==> src/rtl/npu_pkg.sv <==
// Shared NPU definitions: data widths, function-select codes and the
// sigmoid issue sequencer state encoding.
package npu_pkg;

  localparam int unsigned ACC_W = 48;
  localparam int unsigned ACT_W = 16;

  localparam logic [1:0] FN_TANH   = 2'd0;
  localparam logic [1:0] FN_LINEAR = 2'd1;

  typedef enum logic [1:0] {
    ST_IDLE,
    ST_ISSUE,
    ST_DRAIN,
    ST_DONE
  } issue_state_t;

endpackage

==> src/rtl/npu_sigmoid_tag_pipe.sv <==
// Valid-tag shift register that follows operands through the fixed-latency
// sigmoid unit; the tail bit marks a valid activation in the current cycle.
module npu_sigmoid_tag_pipe #(
  parameter int unsigned DEPTH = 2
) (
  input  logic clk,
  input  logic rst_n,
  input  logic push,
  output logic tail,
  output logic drained
);

  logic [DEPTH-1:0] pipe;

  always_ff @(posedge clk or negedge rst_n) begin
    if (!rst_n) pipe <= '0;
    else        pipe <= {pipe[DEPTH-2:0], push};
  end

  assign tail = pipe[DEPTH-1];

  // drained: every tag left sits in the last two stages, so the final
  // retirement happens within one cycle of leaving the drain state.
  generate
    if (DEPTH > 2) begin : g_deep
      assign drained = ~|pipe[DEPTH-3:0];
    end else begin : g_short
      assign drained = 1'b1;
    end
  endgenerate

endmodule

==> src/rtl/npu_sigmoid_issue.sv <==
// Issue/retire sequencer feeding PE accumulator results in index order to the
// sigmoid unit and routing activations to the feedback or output FIFO.
module npu_sigmoid_issue
  import npu_pkg::*;
#(
  parameter int unsigned NUM_PE      = 8,
  parameter int unsigned SIG_LATENCY = 1
) (
  input  logic                    CLK,
  input  logic                    npu_rst_n,
  input  logic                    sched_start,
  input  logic [4:0]              sched_neuron_cnt,
  input  logic [1:0]              sched_func_sel,
  input  logic                    sched_last_layer,
  input  logic [NUM_PE-1:0]       pe_acc_valid,
  input  logic [NUM_PE*ACC_W-1:0] pe_acc_data,
  output logic [NUM_PE-1:0]       pe_acc_ack,
  output logic [ACC_W-1:0]        npu_sigmoid_din,
  output logic [1:0]              npu_sched_sigmoid_function_sel,
  input  logic [ACT_W-1:0]        npu_sigmoid_dout,
  input  logic                    sig_fifo_afull,
  input  logic                    out_fifo_afull,
  output logic                    sig_fifo_wr_en,
  output logic [ACT_W-1:0]        sig_fifo_din,
  output logic                    out_fifo_wr_en,
  output logic [ACT_W-1:0]        out_fifo_din,
  output logic                    layer_done,
  output logic                    busy
);

  localparam int unsigned IDX_W = (NUM_PE > 1) ? $clog2(NUM_PE) : 1;

  issue_state_t     state, state_nxt;
  logic [IDX_W-1:0] idx, idx_nxt;
  logic [4:0]       cnt;
  logic             last_layer;
  logic             fire;
  logic             dest_afull;
  logic             idx_last;
  logic             tail;
  logic             drained;

  assign dest_afull = last_layer ? out_fifo_afull : sig_fifo_afull;
  assign idx_last   = (5'(idx) == cnt - 5'd1);

  always_comb begin
    state_nxt  = state;
    idx_nxt    = idx;
    fire       = 1'b0;
    pe_acc_ack = '0;
    case (state)
      ST_IDLE: begin
        if (sched_start) begin
          idx_nxt   = '0;
          state_nxt = (sched_neuron_cnt == 5'd0) ? ST_DONE : ST_ISSUE;
        end
      end
      ST_ISSUE: begin
        if (pe_acc_valid[idx] && !dest_afull) begin
          fire            = 1'b1;
          pe_acc_ack[idx] = 1'b1;
          if (idx_last) state_nxt = ST_DRAIN;
          else          idx_nxt   = idx + 1'b1;
        end
      end
      ST_DRAIN: begin
        if (drained) state_nxt = ST_DONE;
      end
      ST_DONE:  state_nxt = ST_IDLE;
      default:  state_nxt = ST_IDLE;
    endcase
  end

  always_ff @(posedge CLK or negedge npu_rst_n) begin
    if (!npu_rst_n) begin
      state                          <= ST_IDLE;
      idx                            <= '0;
      cnt                            <= '0;
      last_layer                     <= 1'b0;
      npu_sched_sigmoid_function_sel <= FN_TANH;
      npu_sigmoid_din                <= '0;
      layer_done                     <= 1'b0;
    end else begin
      state      <= state_nxt;
      idx        <= idx_nxt;
      // DONE is entered in the cycle of the final write, so the registered
      // pulse lands one cycle after it.
      layer_done <= (state == ST_DONE);
      if (state == ST_IDLE && sched_start) begin
        cnt <= (sched_neuron_cnt > 5'(NUM_PE)) ? 5'(NUM_PE) : sched_neuron_cnt;
        npu_sched_sigmoid_function_sel <= sched_func_sel;
        last_layer                     <= sched_last_layer;
      end
      if (fire) npu_sigmoid_din <= pe_acc_data[ACC_W*int'(idx) +: ACC_W];
    end
  end

  npu_sigmoid_tag_pipe #(
    .DEPTH (SIG_LATENCY + 1)
  ) u_tag_pipe (
    .clk     (CLK),
    .rst_n   (npu_rst_n),
    .push    (fire),
    .tail    (tail),
    .drained (drained)
  );

  assign sig_fifo_wr_en = tail & ~last_layer;
  assign out_fifo_wr_en = tail &  last_layer;
  assign sig_fifo_din   = sig_fifo_wr_en ? npu_sigmoid_dout : '0;
  assign out_fifo_din   = out_fifo_wr_en ? npu_sigmoid_dout : '0;
  assign busy           = (state != ST_IDLE);

endmodule

==> config.mk <==
export PLATFORM = ihp-sg13g2
export DESIGN_NAME = npu_sigmoid_issue
export DESIGN_NICKNAME = d
export VERILOG_FILES = /design/src/rtl/npu_pkg.sv /design/src/rtl/npu_sigmoid_tag_pipe.sv /design/src/rtl/npu_sigmoid_issue.sv
export SDC_FILE = /design/constraint.sdc
export NUM_CORES = 1
export LEC_CHECK = 0
export BUFFER_PORTS_ARGS = -buffer_cell sg13g2_buf_4
export CAP_MARGIN = 20
export CORE_MARGIN = 20
export CORE_UTILIZATION = 43
export DETAILED_ROUTE_END_ITERATION = 16
export PLACE_DENSITY = 0.88
export SLEW_MARGIN = 20
export SYNTH_ARGS = -nofsm -noshare
export SYNTH_HDL_FRONTEND = slang
export SYNTH_HIERARCHICAL = 1
export SYNTH_SLANG_ARGS = --single-unit
==> constraint.sdc <==
create_clock -name CLK -period 1.63 [get_ports CLK]
set_input_delay 0.4075 -clock CLK [delete_from_list [all_inputs] [get_ports CLK]]
set_output_delay 0.4075 -clock CLK [all_outputs]
set_load 0.05 [all_outputs]
==> ihp-sg13g2_excerpts/config.mk <==
# Some lines of ihp-sg13g2/config.mk
# A value set with ?= is a default, which the design's own settings replace.
export DONT_USE_CELLS += \
sg13g2_lgcp_1 \
sg13g2_sighold \
sg13g2_slgcp_1 \
sg13g2_dfrbp_2
export IO_PLACER_V ?= Metal2
export IO_PLACER_H ?= Metal3
export CORE_MARGIN ?= 17.5
export PLACE_DENSITY ?= 0.65
export MIN_ROUTING_LAYER    ?= Metal2
export MAX_ROUTING_LAYER    ?= Metal5
==> ihp-sg13g2_excerpts/tech.lef <==
# Some lines of ihp-sg13g2/lef/sg13g2_tech.lef
LAYER Metal1
  TYPE ROUTING ;
  DIRECTION HORIZONTAL ;
  PITCH 0.42 ;
  WIDTH 0.16 ;
END Metal1
LAYER Metal2
  TYPE ROUTING ;
  DIRECTION VERTICAL ;
  PITCH 0.48 ;
  WIDTH 0.20 ;
END Metal2
LAYER Metal3
  TYPE ROUTING ;
  DIRECTION HORIZONTAL ;
  PITCH 0.42 ;
  WIDTH 0.20 ;
END Metal3
LAYER Metal4
  TYPE ROUTING ;
  DIRECTION VERTICAL ;
  PITCH 0.48 ;
  WIDTH 0.20 ;
END Metal4
LAYER Metal5
  TYPE ROUTING ;
  DIRECTION HORIZONTAL ;
  PITCH 0.42 ;
  WIDTH 0.20 ;
END Metal5
# Some lines of ihp-sg13g2/lef/sg13g2_stdcell.lef
SITE CoreSite
  CLASS CORE ;
  SIZE 0.48 BY 3.78 ;
END CoreSite
==> ihp-sg13g2_excerpts/setRC.tcl <==
# Some lines of ihp-sg13g2/setRC.tcl
# Resistance in kohm and capacitance in pF, per um of wire. Final timing uses extracted values instead.
set_layer_rc -layer Metal2 -resistance 2.53519E-03 -capacitance 1.69121E-04
set_layer_rc -layer Metal3 -resistance 1.54329E-03 -capacitance 1.82832E-04
set_layer_rc -layer Metal4 -resistance 6.31424E-04 -capacitance 1.66454E-04
set_layer_rc -layer Metal5 -resistance 6.84051E-04 -capacitance 8.57431E-05
set_wire_rc -signal -resistance 2.07259E-03 -capacitance 1.73072E-04
set_wire_rc -clock -resistance 2.48603E-03 -capacitance 1.44812E-04
==> ihp-sg13g2_excerpts/cells.lib <==
/* Excerpt of the cell library that the flow read, with its values unchanged. Cells: for some kinds
   of gate, the type with the most instances after synthesis of run 1. Some cells of the worst setup
   path after synthesis of run 1 are included. Delay tables are given for some arcs of that path.
   Everything else is left out. */
/* ihp-sg13g2/lib/sg13g2_stdcell_typ_1p20V_25C.lib */
library (sg13g2_stdcell_typ_1p20V_25C) {
  delay_model : table_lookup;
  capacitive_load_unit (1,pf);
  leakage_power_unit : "1pW";
  time_unit : "1ns";
  voltage_unit : "1V";
  nom_temperature : 25;
  nom_voltage : 1.2;
  operating_conditions (sg13g2_stdcell_typ_1p20V_25C) {
    process : 1;
    temperature : 25;
    voltage : 1.2;
  }
  lu_table_template (TIMING_DELAY_7x7ds1) {
    variable_1 : input_net_transition;
    variable_2 : total_output_net_capacitance;
  }
  cell (sg13g2_and2_1) {
    area : 9.072;
    cell_leakage_power : 137.61;
    pin (X) {
      direction : "output";
      function : "(A*B)";
    }
    pin (A) {
      direction : "input";
      capacitance : 0.00254256;
      rise_capacitance : 0.00254437;
      fall_capacitance : 0.00254074;
    }
    pin (B) {
      direction : "input";
      capacitance : 0.00253612;
      rise_capacitance : 0.0025895;
      fall_capacitance : 0.00248274;
    }
  }
  cell (sg13g2_buf_8) {
    area : 23.5872;
    pin (X) {
      direction : "output";
      function : "A";
      timing () {
        related_pin : "A";
        timing_sense : positive_unate;
        timing_type : combinational;
        cell_fall (TIMING_DELAY_7x7ds1) {
          index_1 ("0.0186, 0.0966, 0.174, 0.3294, 0.6408, 1.263, 2.5074");
          index_2 ("0.001, 0.1872, 0.312, 0.5184, 0.864, 1.44, 2.4");
          values ( \
            "0.0630408, 0.128584, 0.164302, 0.222447, 0.319423, 0.480942, 0.749679", \
            "0.100198, 0.166951, 0.202729, 0.260967, 0.357986, 0.519298, 0.787991", \
            "0.124937, 0.193854, 0.229647, 0.287936, 0.384826, 0.546217, 0.814808", \
            "0.160674, 0.234479, 0.270332, 0.328381, 0.425315, 0.58644, 0.855168", \
            "0.209615, 0.292884, 0.329405, 0.386781, 0.483137, 0.643491, 0.912004", \
            "0.270826, 0.368124, 0.405768, 0.465241, 0.5607, 0.720198, 0.98756", \
            "0.347584, 0.465706, 0.509064, 0.569767, 0.666411, 0.82741, 1.09411" \
          );
        }
      }
    }
    pin (A) {
      direction : "input";
      capacitance : 0.00856578;
      rise_capacitance : 0.00870885;
      fall_capacitance : 0.00842272;
    }
  }
  cell (sg13g2_dfrbpq_1) {
    area : 48.9888;
    cell_leakage_power : 510.516;
    pin (Q) {
      direction : "output";
      function : "IQ";
    }
    pin (CLK) {
      direction : "input";
      capacitance : 0.00276968;
      rise_capacitance : 0.00296935;
      fall_capacitance : 0.00253673;
    }
    pin (D) {
      direction : "input";
      capacitance : 0.00141962;
      rise_capacitance : 0.00140953;
      fall_capacitance : 0.00142972;
    }
    pin (RESET_B) {
      direction : "input";
      capacitance : 0.00508666;
      rise_capacitance : 0.00509659;
      fall_capacitance : 0.00507838;
    }
    ff (IQ,IQN) {
      clear : "RESET_B'";
      clocked_on : "CLK";
      next_state : "D";
    }
  }
  cell (sg13g2_mux4_1) {
    area : 38.1024;
    cell_leakage_power : 464.975;
    pin (X) {
      direction : "output";
      function : "(A0*(!S0*!S1))+(A1*(S0*!S1))+(A2*(!S0*S1))+(A3*(S0*S1))";
      timing () {
        related_pin : "A2";
        timing_sense : positive_unate;
        timing_type : combinational;
        cell_rise (TIMING_DELAY_7x7ds1) {
          index_1 ("0.0186, 0.0966, 0.174, 0.3294, 0.6408, 1.263, 2.5074");
          index_2 ("0.001, 0.0234, 0.039, 0.0648, 0.108, 0.18, 0.3");
          values ( \
            "0.14247, 0.223085, 0.268214, 0.34065, 0.460595, 0.660482, 0.993435", \
            "0.176387, 0.257096, 0.302233, 0.37469, 0.494987, 0.694853, 1.02824", \
            "0.204682, 0.286403, 0.331643, 0.404145, 0.524551, 0.724454, 1.05874", \
            "0.24978, 0.334543, 0.379768, 0.452569, 0.572892, 0.772975, 1.10576", \
            "0.31958, 0.409472, 0.45534, 0.528425, 0.648849, 0.848941, 1.18167", \
            "0.419297, 0.519794, 0.567535, 0.641153, 0.761743, 0.961408, 1.29447", \
            "0.552939, 0.674155, 0.726165, 0.802324, 0.92407, 1.12453, 1.45701" \
          );
        }
      }
    }
    pin (A0) {
      direction : "input";
      capacitance : 0.0027824;
      rise_capacitance : 0.00282588;
      fall_capacitance : 0.00273892;
    }
    pin (A1) {
      direction : "input";
      capacitance : 0.00275974;
      rise_capacitance : 0.00280055;
      fall_capacitance : 0.00271894;
    }
    pin (A2) {
      direction : "input";
      capacitance : 0.00278105;
      rise_capacitance : 0.0028228;
      fall_capacitance : 0.0027393;
    }
    pin (A3) {
      direction : "input";
      capacitance : 0.00284281;
      rise_capacitance : 0.00288339;
      fall_capacitance : 0.00280222;
    }
    pin (S0) {
      direction : "input";
      capacitance : 0.00824878;
      rise_capacitance : 0.00983066;
      fall_capacitance : 0.0066669;
    }
    pin (S1) {
      direction : "input";
      capacitance : 0.00501805;
      rise_capacitance : 0.0050733;
      fall_capacitance : 0.0049628;
    }
  }
  cell (sg13g2_nand2_2) {
    area : 10.8864;
    pin (Y) {
      direction : "output";
      function : "!(A*B)";
      timing () {
        related_pin : "A";
        timing_sense : negative_unate;
        timing_type : combinational;
        cell_fall (TIMING_DELAY_7x7ds1) {
          index_1 ("0.0186, 0.0966, 0.174, 0.3294, 0.6408, 1.263, 2.5074");
          index_2 ("0.001, 0.0468, 0.078, 0.1296, 0.216, 0.36, 0.6");
          values ( \
            "0.027759, 0.128487, 0.194985, 0.3049, 0.488909, 0.795165, 1.30555", \
            "0.0486642, 0.169885, 0.237191, 0.347275, 0.531201, 0.837848, 1.34838", \
            "0.0604594, 0.205843, 0.277278, 0.388975, 0.572965, 0.879277, 1.39052", \
            "0.0763355, 0.262417, 0.345925, 0.467489, 0.655471, 0.962134, 1.4726", \
            "0.099341, 0.346731, 0.452737, 0.598365, 0.809961, 1.12933, 1.64114", \
            "0.131764, 0.467953, 0.607116, 0.796369, 1.05556, 1.42464, 1.97195", \
            "0.178595, 0.631576, 0.82412, 1.07624, 1.41814, 1.88283, 2.53313" \
          );
        }
      }
    }
    pin (A) {
      direction : "input";
      capacitance : 0.00559162;
      rise_capacitance : 0.00568422;
      fall_capacitance : 0.00549903;
    }
    pin (B) {
      direction : "input";
      capacitance : 0.00571313;
      rise_capacitance : 0.00595231;
      fall_capacitance : 0.00547395;
    }
  }
}
Yosys cells after proc, flatten, opt, wreduce, memory -nomap -nowiden --
Cells that the tools add are included.
Word-level totals: input bits 421, bits in registers 64, output and inout bits 94, word-level logic and storage cells 57
Operators by class: order comparisons 3, reductions and logical operators 10, add/sub/neg operators 2, mux-type cells 21, shift-type cells 1, multiply operators 1, equal/unequal tests 8, bitwise logic cells 3
Operators with widths (count):
- 384-bit by 10-bit variable part select with 48-bit output | 1
- 16-bit 2-to-1 mux | 2
- 8-bit 2-to-1 mux | 2
- 3-bit 2-to-1 mux | 3
- 2-bit 2-to-1 mux | 4
- 2-bit inequality test (second input constant) | 4
- 2-bit case mux with 4 select lines | 1
- 3-bit case mux with 2 select lines | 1
- 3-bit by 5-bit == test with 1-bit output | 1
- 5-bit by 4-bit greater-than comparator with 1-bit output (second input constant) | 1
- 5-bit zero test | 1
- 2-bit by 3-bit multiplier with 5-bit output (first input constant) | 1
- 1-bit 2-to-1 mux | 5
- 5-bit 2-to-1 mux | 1
- 5-bit by 1-bit subtractor with 5-bit output (second input constant) | 1
- 2-bit == test (second input constant) | 2
- 3-bit by 4-bit < comparator with 1-bit output (second input constant) | 1
- 4-bit AND reduction | 1
- 2-bit nonzero test | 2
- 3-bit by 1-bit adder with 3-bit output (second input constant) | 1
- 1-bit binary-select mux with 3-bit select | 1
- 1-bit demux with 3-bit select | 1
- 3-bit by 1-bit >= comparator with 1-bit output (second input constant) | 1
- 1-bit logical AND | 3
- 6 further kinds | 7

Logic depth before layout (Yosys ltp) --
Gate-level depths: netlist of run 1.
depth after elaboration 6, depth in mapped cells 9, gate-level depth less buffers 7

By module --
Netlist of run 1, hierarchy kept.
Modules (own cells, without submodules):
- npu_sigmoid_issue | times used 1, area each 10318.0 µm², cells an instance 539, seq. area each 2988.3 µm²
- npu_sigmoid_tag_pipe | times used 1, area each 112.5 µm², cells an instance 4, seq. area each 98.0 µm²

Least setup slack after synthesis of run 1 --
OpenSTA, ideal clock, no wires.
kind in2out, from input pe_acc_valid[0], to output pe_acc_ack[4], data arrival time 1.451 ns, cell stages on the path 6, path slack -0.229 ns, cells stage by stage mux2_1 -> mux4_1 -> nand2_2 -> buf_8 -> buf_8 -> nor3_1
On the way: word-level cells in the longest chain between the ends 5
Ends and longest elaborated chain:
- from (decl) | line npu_sigmoid_issue.sv:15 | input logic [NUM_PE-1:0] pe_acc_valid,
- 1-bit binary-select mux with 3-bit select | line npu_sigmoid_issue.sv:59 | if (pe_acc_valid[idx] && !dest_afull) begin
- 1-bit 2-to-1 mux (implied by the code) | line npu_sigmoid_issue.sv:59
- 1-bit logical AND | line npu_sigmoid_issue.sv:59
- 8-bit 2-to-1 mux | line npu_sigmoid_issue.sv:59
- 8-bit 2-to-1 mux | line npu_sigmoid_issue.sv:51 | case (state)
- to (decl) | line npu_sigmoid_issue.sv:17 | output logic [NUM_PE-1:0] pe_acc_ack,
No other way between the ends. The select of a mux whose other input is x is not followed.

Final worst setup path of run 1 --
from register idx[0], to output pe_acc_ack[1]
On the way: word-level cells in the longest chain between the ends 6
Ends and longest elaborated chain:
- from (decl) | line npu_sigmoid_issue.sv:34 | logic [IDX_W-1:0] idx, idx_nxt;
- from (signal assigned) | line npu_sigmoid_issue.sv:85 | idx <= idx_nxt;
- 3-bit by 4-bit < comparator with 1-bit output (implied by the code) / 3-bit by 1-bit >= comparator with 1-bit output (equally long branches) | line npu_sigmoid_issue.sv:61 | pe_acc_ack[idx] = 1'b1;
- 1-bit logical AND (implied by the code) | line npu_sigmoid_issue.sv:61
- 1-bit 2-to-1 mux (implied by the code) | line npu_sigmoid_issue.sv:61
- 1-bit demux with 3-bit select | line npu_sigmoid_issue.sv:61
- 8-bit 2-to-1 mux * | line npu_sigmoid_issue.sv:59
- 8-bit 2-to-1 mux * | line npu_sigmoid_issue.sv:51
Mark *: on every way between the ends. The rest lies on a longest branch, timed or not. The select of a mux whose other input is x is not followed.

The excerpt's cells in the synthesized netlist of run 1 --
Cells by type:
- mux4_1 | count 86, area 3276.8 µm²
- and2_1 | count 74, area 671.3 µm²
- dfrbpq_1 | count 63, area 3086.3 µm²
- buf_8 | count 20, area 471.7 µm²
- nand2_2 | count 2, area 21.8 µm²
- types not in the excerpt (27) | count 298, area 2902.5 µm²
- all cells | count 543, area 10430.5 µm²

Cell delays on the worst setup path before layout of run 1 --
OpenSTA, ideal clock, no wires.
Start of the path: kind in2out, input arrival 0.4075 ns
Arcs:
- mux2_1 | pins A0 -> X, edge in and out rise -> rise, input transition 0.0000 ns, fanout 1, output load 0.0028 pF, arc delay 0.0751 ns
- mux4_1 | pins A2 -> X, edge in and out rise -> rise, input transition 0.0304 ns, fanout 2, output load 0.0086 pF, arc delay 0.1750 ns
- nand2_2 | pins A -> Y, edge in and out rise -> fall, input transition 0.0566 ns, fanout 3, output load 0.0226 pF, arc delay 0.0901 ns
- buf_8 | pins A -> X, edge in and out fall -> fall, input transition 0.0825 ns, fanout 10, output load 0.0842 pF, arc delay 0.1232 ns
- buf_8 | pins A -> X, edge in and out fall -> fall, input transition 0.0481 ns, fanout 10, output load 0.0319 pF, arc delay 0.0880 ns
- nor3_1 | pins C -> Y, edge in and out fall -> rise, input transition 0.0284 ns, fanout 1, output load 0.0500 pF, arc delay 0.4925 ns
End of the path: data arrival time 1.4514 ns, required time 1.2225 ns, path slack -0.2289 ns

==> flow_summary.ini, run 1 <==
[worst_setup_path]
startpoint_type = register
cp_slowest_stage_delay_ns = 0.22
crit_path_max_fanout = 6
cp-end-kind = output pin
critPathArrivalTime_ns = 1.34
worst-setup-path-type = register to output pin
crit_slowest_cell = dfrbpq_2
required_ns = 1.22
crit_top_cell = nand2_2
crit_family = multiplexers
crit_chain = mux2_1, mux4_1, nand2_2, inv_4, nand2_2, nor3_2, buf_8
crit_buf_inv = 2

[routing]
wl_metal4_mm = 1.31
drtIter0Drc = 366
vias_per_cell = 5.94
routed_wl_mm = 44.7
ant_nets = 0
metal2Wirelength_mm = 22.9
dr.pass1.iters = 5
dr_wl_metal3_mm = 20.4
topRoutingLayerUsed = Metal4
wl_per_cell_um = 39.5
drcViolationCount = 0
routed-via-count = 6721

[floorplanning]
tapcell.inserted = 0
die_area_um2 = 38300
coreArea_um2 = 23500
die_h_um = 196
initial_utilization_pct = 44.4
rows = 40
pin_count = 515
die_w_um = 196

[clock_tree]
clk_latency_ns = 0.29
clkSlewWorstSetupHoldPaths_ns = 0.03
cts_buffers = 17
clock-root-buffer = buf_8
cts_max_path_buffers = 2
clkSinkCount = 63
cts_max_level = 4
cts_tree = built

[yosys]
ys_warn_count = 4
ys_ff_latch = 63
synth_fp_nets = 964
yosysTopAreaCell = mux4_1
yosys_most_used_dff = dfrbpq_1
ys_types = 32
yosys-top-cells-area = mux4_1 (31%), dfrbpq_1 (30%), and2_1 (6.4%)
synth_area_um2 = 10400
yosysSeqAreaShare_pct = 29.6
syn_inst = 543
netlist.area_leader.share_pct = 31.4
avgSynthCellArea_um2 = 19.2

[final_layout]
layout-drive-gt1-share_pct = 49.8
fin_area_um2 = 18800
nNetsFinal = 1554
antennaDiodeCount = 0
area_delta_synth_final_pct = 80.0

[sta]
drv_fanout = 1
drv_slew = 0
setup_violations = 8
finalHoldViolations = 0
fmax_ghz = 0.571
fin_ws_ns = -0.121
slew_headroom_pct = 85.1
fin_setup_tns_ns = -0.680
min_period_over_period_pct = 107
skew_ns = 0.00616
rsz0062_at_grt = true
tightest_slew_ns = 0.373
hold_slack_ns = 0.207
timing.final.crit_period_ns = 1.75

[grt]
first_global_vias = 7009
overflow = 0
grt_start_max_net_pins = 17
antenna_found_initial = 0
grt_first_pass_wirelength_mm = 61.5
track_usage_pct = 15.0

[placement]
dp_hpwl_mm = 40.0
gp_congestion = 0.681
place_worst_setup_slack_ns = -0.0325
placed_area_um2 = 17800
place.port_buffers = 514

[status]
violations = max-fanout violations, negative setup slack
outcome = finished with violations

[power]
p_comb_share_pct = 59.7
p_leak_nw = 530
p_int_w = 0.00847
switching_share_pct = 36.7
vdd_drop_max_mv = 8.39
p_per_area_nw_per_um2 = 712
pwr-share-seq_pct = 25.3
power_frac_clock_pct = 15.1
switchingPower_w = 0.00490

[run]
maxCapViolations = 0

[hold_path]
hold_path.class = register to register
-- repair_timing --
item	4_1_cts	5_1_grt
setup endpoints to repair	9	20
gates resized for setup	11	9
setup buffers	7	3
hold buffers	0	0
pin swaps	1	2
-- logic make-up after synthesis --
kind of cell | count (synthesis) | synth area share [%]
XOR/XNOR | 2 | 0.278
other | 1 | 0.0696
buffers and inverters | 69 | 9.17
AND/OR/NAND/NOR | 178 | 14.6
flip-flops | 63 | 29.6
AO/OA/AOI/OAI | 126 | 11.8
multiplexers | 104 | 34.5
-- cells in the mapped netlist, types with 2 or more instances --
master and count:
o21ai_1 60, dfrbpq_1 63, nand3_1 5, and2_1 74, nand2_2 2, buf_4 10
mux4_1 86, nor3_1 4, a21oi_1 42, a22oi_1 13, buf_1 13, nand2_1 55
nor4_1 2, nor4_2 2, buf_2 13, mux2_1 18, nand2b_1 4, nor2b_1 2
a221oi_1 11, buf_8 20, nand3b_1 2, inv_1 9, or2_1 4, nor2_1 21
-- through the flow --
stage               utilization, %  total power (W)  cells
floorplan                        -          0.00896    543
global placement              75.9           0.0110   1104
detailed placement            75.9           0.0112   1104
CTS                           79.6           0.0133   1129
global route                  79.9           0.0139   1132
finish                        79.9           0.0134   1132
-- placed cells by master (no fill, tap or decap), types with 5 or more instances in the layout --
master,n
inv_1,10
o21ai_1,60
and2_1,72
mux4_1,86
nor2_1,19
mux2_1,18
nand3_1,5
buf_1,96
dfrbpq_1,62
a22oi_1,13
a21oi_1,42
buf_4,506
a221oi_1,11
buf_16,16
buf_2,16
nand2_1,55
buf_8,12
-- routing by layer --
metal	track usage, %	vias to the layer above
Metal1	-	3372
Metal2	36.7	3154
Metal3	24.3	195
Metal4	0.449	0
Metal5	0	-
-- sequential cells by signal (all words and copies together) (netlist names) --
register                        flops
u_tag_pipe/pipe                     2
layer_done                          1
last_layer                          1
state                               2
idx                                 3
cnt                                 4
npu_sched_sigmoid_function_sel      2
npu_sigmoid_din                    48
-- power groups by stage --
stage          combinational, W  sequential, W  clock (W)
2_1_floorplan           0.00482        0.00414          0
3_3_place_gp            0.00764        0.00337          0
5_1_grt                 0.00838        0.00343    0.00210
6_report                0.00797        0.00338    0.00201
4_1_cts                 0.00787        0.00339    0.00203
3_5_place_dp            0.00777        0.00339          0
-- path summary, 6_finish.rpt --
kind,startpoint,to,slack [ns],depth (start not counted)
setup / recovery,idx[0],pe_acc_ack[1],-0.12,7
hold / removal,u_tag_pipe/pipe[0],u_tag_pipe/pipe[1],0.21,0
setup reg to reg,idx[0],npu_sigmoid_din[12],0.10,8
hold reg to reg,u_tag_pipe/pipe[0],u_tag_pipe/pipe[1],0.21,0
max in group asynchronous,npu_rst_n,npu_sigmoid_din[17],0.82,3
min in group asynchronous,npu_rst_n,npu_sigmoid_din[3],0.32,1
-- cell type report --
class | count | area, um^2
flip-flops and latches | 63 | 3090
inverters | 11 | 70.8
clock inverters | 1 | 5.44
multi-input cells | 410 | 6410
fillers | 852 | 4730
tie cells | 1 | 7.26
repair buffers | 629 | 8450
clock buffers | 17 | 749
Power figures use the tool's default switching activity.
==> run 2: changes to the inputs <==
- CORE_UTILIZATION: 43 -> 44
- CTS_BUF_LIST: unset -> sg13g2_buf_8
- PLACE_DENSITY: 0.88 -> 0.9
==> run 2 against run 1 <==
Effect of this change:
- the run still ends with max-fanout violations, negative setup slack unresolved
- clock skew decreased by 0.0011 ns
- non-clock buffer count decreased by 8
- count of clock-buffer cells in the layout unchanged
- wire length is 2.7% higher
- clock power is 41% lower
- combinational power about the same
- worst hold slack worse by 0.0037 ns
- cell count down 0.71%
==> flow_summary.ini, run 2 (same netlist as run 1, synthesis figures left out) <==
[status]
outcome = finished with violations
violations = max-fanout violations, negative setup slack

[sta]
rsz0062_at_grt = true
timing.final.crit_period_ns = 1.66
slew_headroom_pct = 84.7
hold_slack_ns = 0.203
min_period_over_period_pct = 102
drv_fanout = 1
fmax_ghz = 0.601
tightest_slew_ns = 0.383
drv_slew = 0
fin_ws_ns = -0.0329
finalHoldViolations = 0
skew_ns = 0.00506
setup_violations = 6
fin_setup_tns_ns = -0.0832

[power]
p_comb_share_pct = 63.5
p_per_area_nw_per_um2 = 681
power_frac_clock_pct = 9.5
switchingPower_w = 0.00477
p_leak_nw = 521
p_int_w = 0.00774
switching_share_pct = 38.1
vdd_drop_max_mv = 18.3
pwr-share-seq_pct = 27.0

[worst_setup_path]
crit_path_max_fanout = 5
crit_chain = mux2_1, mux4_1, nand2_2, inv_4, nand2_2, nor3_2, buf_8
startpoint_type = register
required_ns = 1.22
cp-end-kind = output pin
cp_slowest_stage_delay_ns = 0.21
critPathArrivalTime_ns = 1.26
crit_family = multiplexers
rrSetupSlack_ns = 0.09
crit_slowest_cell = dfrbpq_2
crit_top_cell = nand2_2
crit_buf_inv = 2
worst-setup-path-type = register to output pin

[routing]
vias_per_cell = 6.06
wl_per_cell_um = 40.8
routed_wl_mm = 45.9
drcViolationCount = 0
drtIter0Drc = 470
ant_nets = 0
routed-via-count = 6816
dr.pass1.iters = 7

[clock_tree]
cts_max_path_buffers = 2
clk_latency_ns = 0.22
clkSinkCount = 63
hold_buffers = 0
cts_buffers = 17
cts_tree = built
clock-root-buffer = buf_8
cts_max_level = 4
clkSlewWorstSetupHoldPaths_ns = 0.03

[grt]
overflow = 0
grt_first_pass_wirelength_mm = 62.3
first_global_vias = 7045
antenna_found_initial = 0
track_usage_pct = 15.7
grt_start_max_net_pins = 17

[final_layout]
stdcell_count = 1124
layout-drive-gt1-share_pct = 50.5
biggestRegsByFlops = npu_sigmoid_din x48, cnt x4, idx x3
final_cell_mix = buf_4 (514), mux4_1 (86), buf_1 (82)
regMostFlops = npu_sigmoid_din
nNetsFinal = 1546
area_delta_synth_final_pct = 76.0
regArea_um2 = 3090
multi_input_area_um2 = 6410
nFillCells = 897
largest_reg_flops = 48
mostFrequentLayoutCell = buf_4
antennaDiodeCount = 0

[placement]
gp_congestion = 0.685
dp.cells = 1103
place.port_buffers = 514
dp_hpwl_mm = 41.6

[floorplanning]
initial_utilization_pct = 44.9
tapcell.inserted = 0
die_h_um = 194
pin_count = 515
coreArea_um2 = 23200
die_area_um2 = 37600
rows = 40
die_w_um = 194

[hold_path]
hold_path.class = register to register

[run]
maxCapViolations = 0
-- run 2: per-layer routing --
metal   share of wire (%)  vias up  global-route usage (%)  routed length, um
Metal1                  -     3349                       -                  -
Metal3                 44      229                    24.8              20200
Metal5                  0        -                       0                  0
Metal2                 53     3238                    39.0              24100
Metal4                3.4        0                   0.732               1560
-- run 2: what timing repair did --
action,4_1_cts,5_1_grt
setup endpoints to repair,8,19
pin swaps,0,1
resized for setup,4,6
endpoints found under the hold margin,0,0
setup buffers,2,1
-- run 2: path summary, 6_finish.rpt --
check                                       to  cells past startpoint               start
setup / recovery                 pe_acc_ack[1]                      7              idx[0]
hold / removal              u_tag_pipe/pipe[1]                      0  u_tag_pipe/pipe[0]
setup reg to reg            npu_sigmoid_din[2]                      7              idx[0]
hold reg to reg             u_tag_pipe/pipe[1]                      0  u_tag_pipe/pipe[0]
max in group asynchronous   npu_sigmoid_din[6]                      3           npu_rst_n
min in group asynchronous  npu_sigmoid_din[40]                      1           npu_rst_n
-- run 2: area by class of cell --
| class | count | area share [%] |
|---|---|---|
| timing repair buffer | 621 | 45.7 |
| sequential | 63 | 16.8 |
| clock buffer | 17 | 2.18 |
| clock inverter | 1 | 0.0296 |
| multi-input combinational | 410 | 34.9 |
| inverter | 11 | 0.366 |
| tie | 1 | 0.0395 |
-- run 2: through the flow --
stage               power [W]  worst slack (ns)  util [%]  area (um^2)
floorplan             0.00896           -0.0993         -        10500
global route           0.0131            -0.104      79.1        18400
CTS                    0.0125           -0.0358      78.9        18300
finish                 0.0125           -0.0329      79.1        18400
detailed placement     0.0113           -0.0365      77.0        17900
global placement       0.0110           0.00919      77.0        17900
-- run 2: power groups by stage --
stage                     sequential [W]  clock, W  combinational (W)
final                            0.00338   0.00118            0.00795
after global routing             0.00343   0.00125            0.00837
after CTS                        0.00338   0.00119            0.00790
after detailed placement         0.00338         0            0.00787
after global placement           0.00337         0            0.00768
after floorplan                  0.00414         0            0.00482
==> run 3: changes to the inputs <==
- MAX_ROUTING_LAYER: unset -> Metal4
==> run 3 against run 2 <==
Effect of this change:
- utilization decreased by 0.055 points
- wire length increased by 0.15%
- first-iteration DRC count decreased by 1.9%
- critical path depth unchanged
- critical endpoint unchanged
- design area is essentially flat
- the run still ends with max-fanout violations, negative setup slack unresolved
- die area is the same
- worst setup slack gained 0.0059 ns
- sequential power about the same
- cell count did not move
- largest power group unchanged
==> flow_summary.ini, run 3 (same netlist as run 1, synthesis figures left out) <==
[status]
outcome = finished with violations
violations = max-fanout violations, negative setup slack

[placement]
place.port_buffers = 514
dp_hpwl_mm = 41.6
placed_area_um2 = 17900
gp_congestion = 0.871
dp.cells = 1103

[floorplanning]
die_area_um2 = 37600
coreArea_um2 = 23200
initial_utilization_pct = 44.9
tapcell.inserted = 0
die_w_um = 194
rows = 40
pin_count = 515
die_h_um = 194

[clock_tree]
cts_max_level = 4
cts_tree = built
hold_buffers = 0
clock-root-buffer = buf_8
clkSlewWorstSetupHoldPaths_ns = 0.03
cts_buffers = 17
clk_latency_ns = 0.23
cts_max_path_buffers = 2
clkSinkCount = 63

[routing]
drcViolationCount = 0
drtIter0Drc = 461
routed-via-count = 6789
wl_per_cell_um = 40.9
routed_wl_mm = 46.0
metal2Wirelength_mm = 23.6
dr_wl_metal3_mm = 20.2
vias_per_cell = 6.04
ant_nets = 0
dr.pass1.iters = 5
wl_metal4_mm = 2.11

[sta]
fin_ws_ns = -0.0270
fmax_ghz = 0.603
finalHoldViolations = 0
tightest_slew_ns = 0.399
fin_setup_tns_ns = -0.0718
drv_slew = 0
rsz0062_at_grt = true
drv_fanout = 1
skew_ns = 0.00860
timing.final.crit_period_ns = 1.66
setup_violations = 6
min_period_over_period_pct = 102
slew_headroom_pct = 84.1
hold_slack_ns = 0.216

[worst_setup_path]
crit_path_max_fanout = 5
crit_top_cell = nand2_2
cp_slowest_stage_delay_ns = 0.22
crit_chain = mux2_1, mux4_1, nand2_2, inv_4, nand2_2, nor3_2, buf_8
required_ns = 1.22
startpoint_type = register
rr_worst_depth = 7
crit_family = multiplexers
r2r_start = idx[0]
cp.depth = 7
rrSetupSlack_ns = 0.08
setup.worst_path.start = idx[0]
crit_slowest_cell = dfrbpq_2
worst-setup-path-type = register to output pin
r2r_end = npu_sigmoid_din[2]
crit_buf_inv = 2
critPathCapture = pe_acc_ack[1]
cp-end-kind = output pin
critPathArrivalTime_ns = 1.25

[grt]
track_usage_pct = 21.8
grt_start_max_net_pins = 17
overflow = 0
grt_first_pass_wirelength_mm = 62.4
first_global_vias = 7151
antenna_found_initial = 0

[power]
vdd_drop_max_mv = 18.2
p_per_area_nw_per_um2 = 681
p_leak_nw = 521

[run]
maxCapViolations = 0

[final_layout]
stdcell_count = 1124
fin_area_um2 = 18400
largest_reg_flops = 48
mostFrequentLayoutCell = buf_4
area_delta_synth_final_pct = 75.9
biggestRegsByFlops = npu_sigmoid_din x48, cnt x4, idx x3
final_cell_mix = buf_4 (515), mux4_1 (86), buf_1 (82)
final_core_util_pct = 79.0
antennaDiodeCount = 0
nNetsFinal = 1546
layout-drive-gt1-share_pct = 50.4
nFillCells = 899
regMostFlops = npu_sigmoid_din

[hold_path]
hold_path.class = register to register
[run 3: cell types whose count changed in the layout (fill, tap and decap cells not counted)]
cell,previous run,this run
buf_4,514,515
nand2_1,54,55
nand2_2,3,2
buf_8,24,23
[run 3: through the flow]
stage | setup WS [ns] | power [W]
after floorplan | -0.0993 | 0.00896
after global placement | 0.00919 | 0.0110
after detailed placement | -0.0365 | 0.0113
after CTS | -0.0358 | 0.0125
after global routing | -0.115 | 0.0130
final | -0.0270 | 0.0125
[run 3: worst min path at each step]
| stage | start | endpoint | cells past startpoint |
|---|---|---|---|
| final | u_tag_pipe/pipe[0] | u_tag_pipe/pipe[1] | 0 |
| after global routing | u_tag_pipe/pipe[0] | u_tag_pipe/pipe[1] | 0 |
| after CTS | u_tag_pipe/pipe[0] | u_tag_pipe/pipe[1] | 0 |
| after detailed placement | u_tag_pipe/pipe[0] | u_tag_pipe/pipe[1] | 0 |
| after global placement | u_tag_pipe/pipe[0] | u_tag_pipe/pipe[1] | 0 |
| after floorplan | u_tag_pipe/pipe[0] | u_tag_pipe/pipe[1] | 0 |
[run 3: repair_timing]
action | in CTS | in global routing
endpoints found under the setup margin | 8 | 20
gates resized for setup | 4 | 4
pin swaps | 0 | 1
setup buffers | 2 | 1
[run 3: area by class of cell]
| class | instances | area, um^2 | share of cell area (%) |
|---|---|---|---|
| multi-input combinational | 410 | 6410 | 34.9 |
| inverter | 11 | 67.1 | 0.366 |
| timing repair buffer | 621 | 8380 | 45.6 |
| sequential | 63 | 3090 | 16.8 |
| clock inverter | 1 | 5.44 | 0.0297 |
| clock buffer | 17 | 401 | 2.19 |
| tie | 1 | 7.26 | 0.0395 |
[run 3: power by group]
group	switching (W)	internal, W	total, W
clock	0.000418	0.000758	0.00118
sequential	0.000299	0.00308	0.00338
combinational	0.00404	0.00390	0.00794
[run 3: layer usage]
layer,part of all wire [%],GRT usage (%)
Metal3,44,24.7
Metal5,0,-
Metal4,4.6,0.876
Metal2,51,38.9
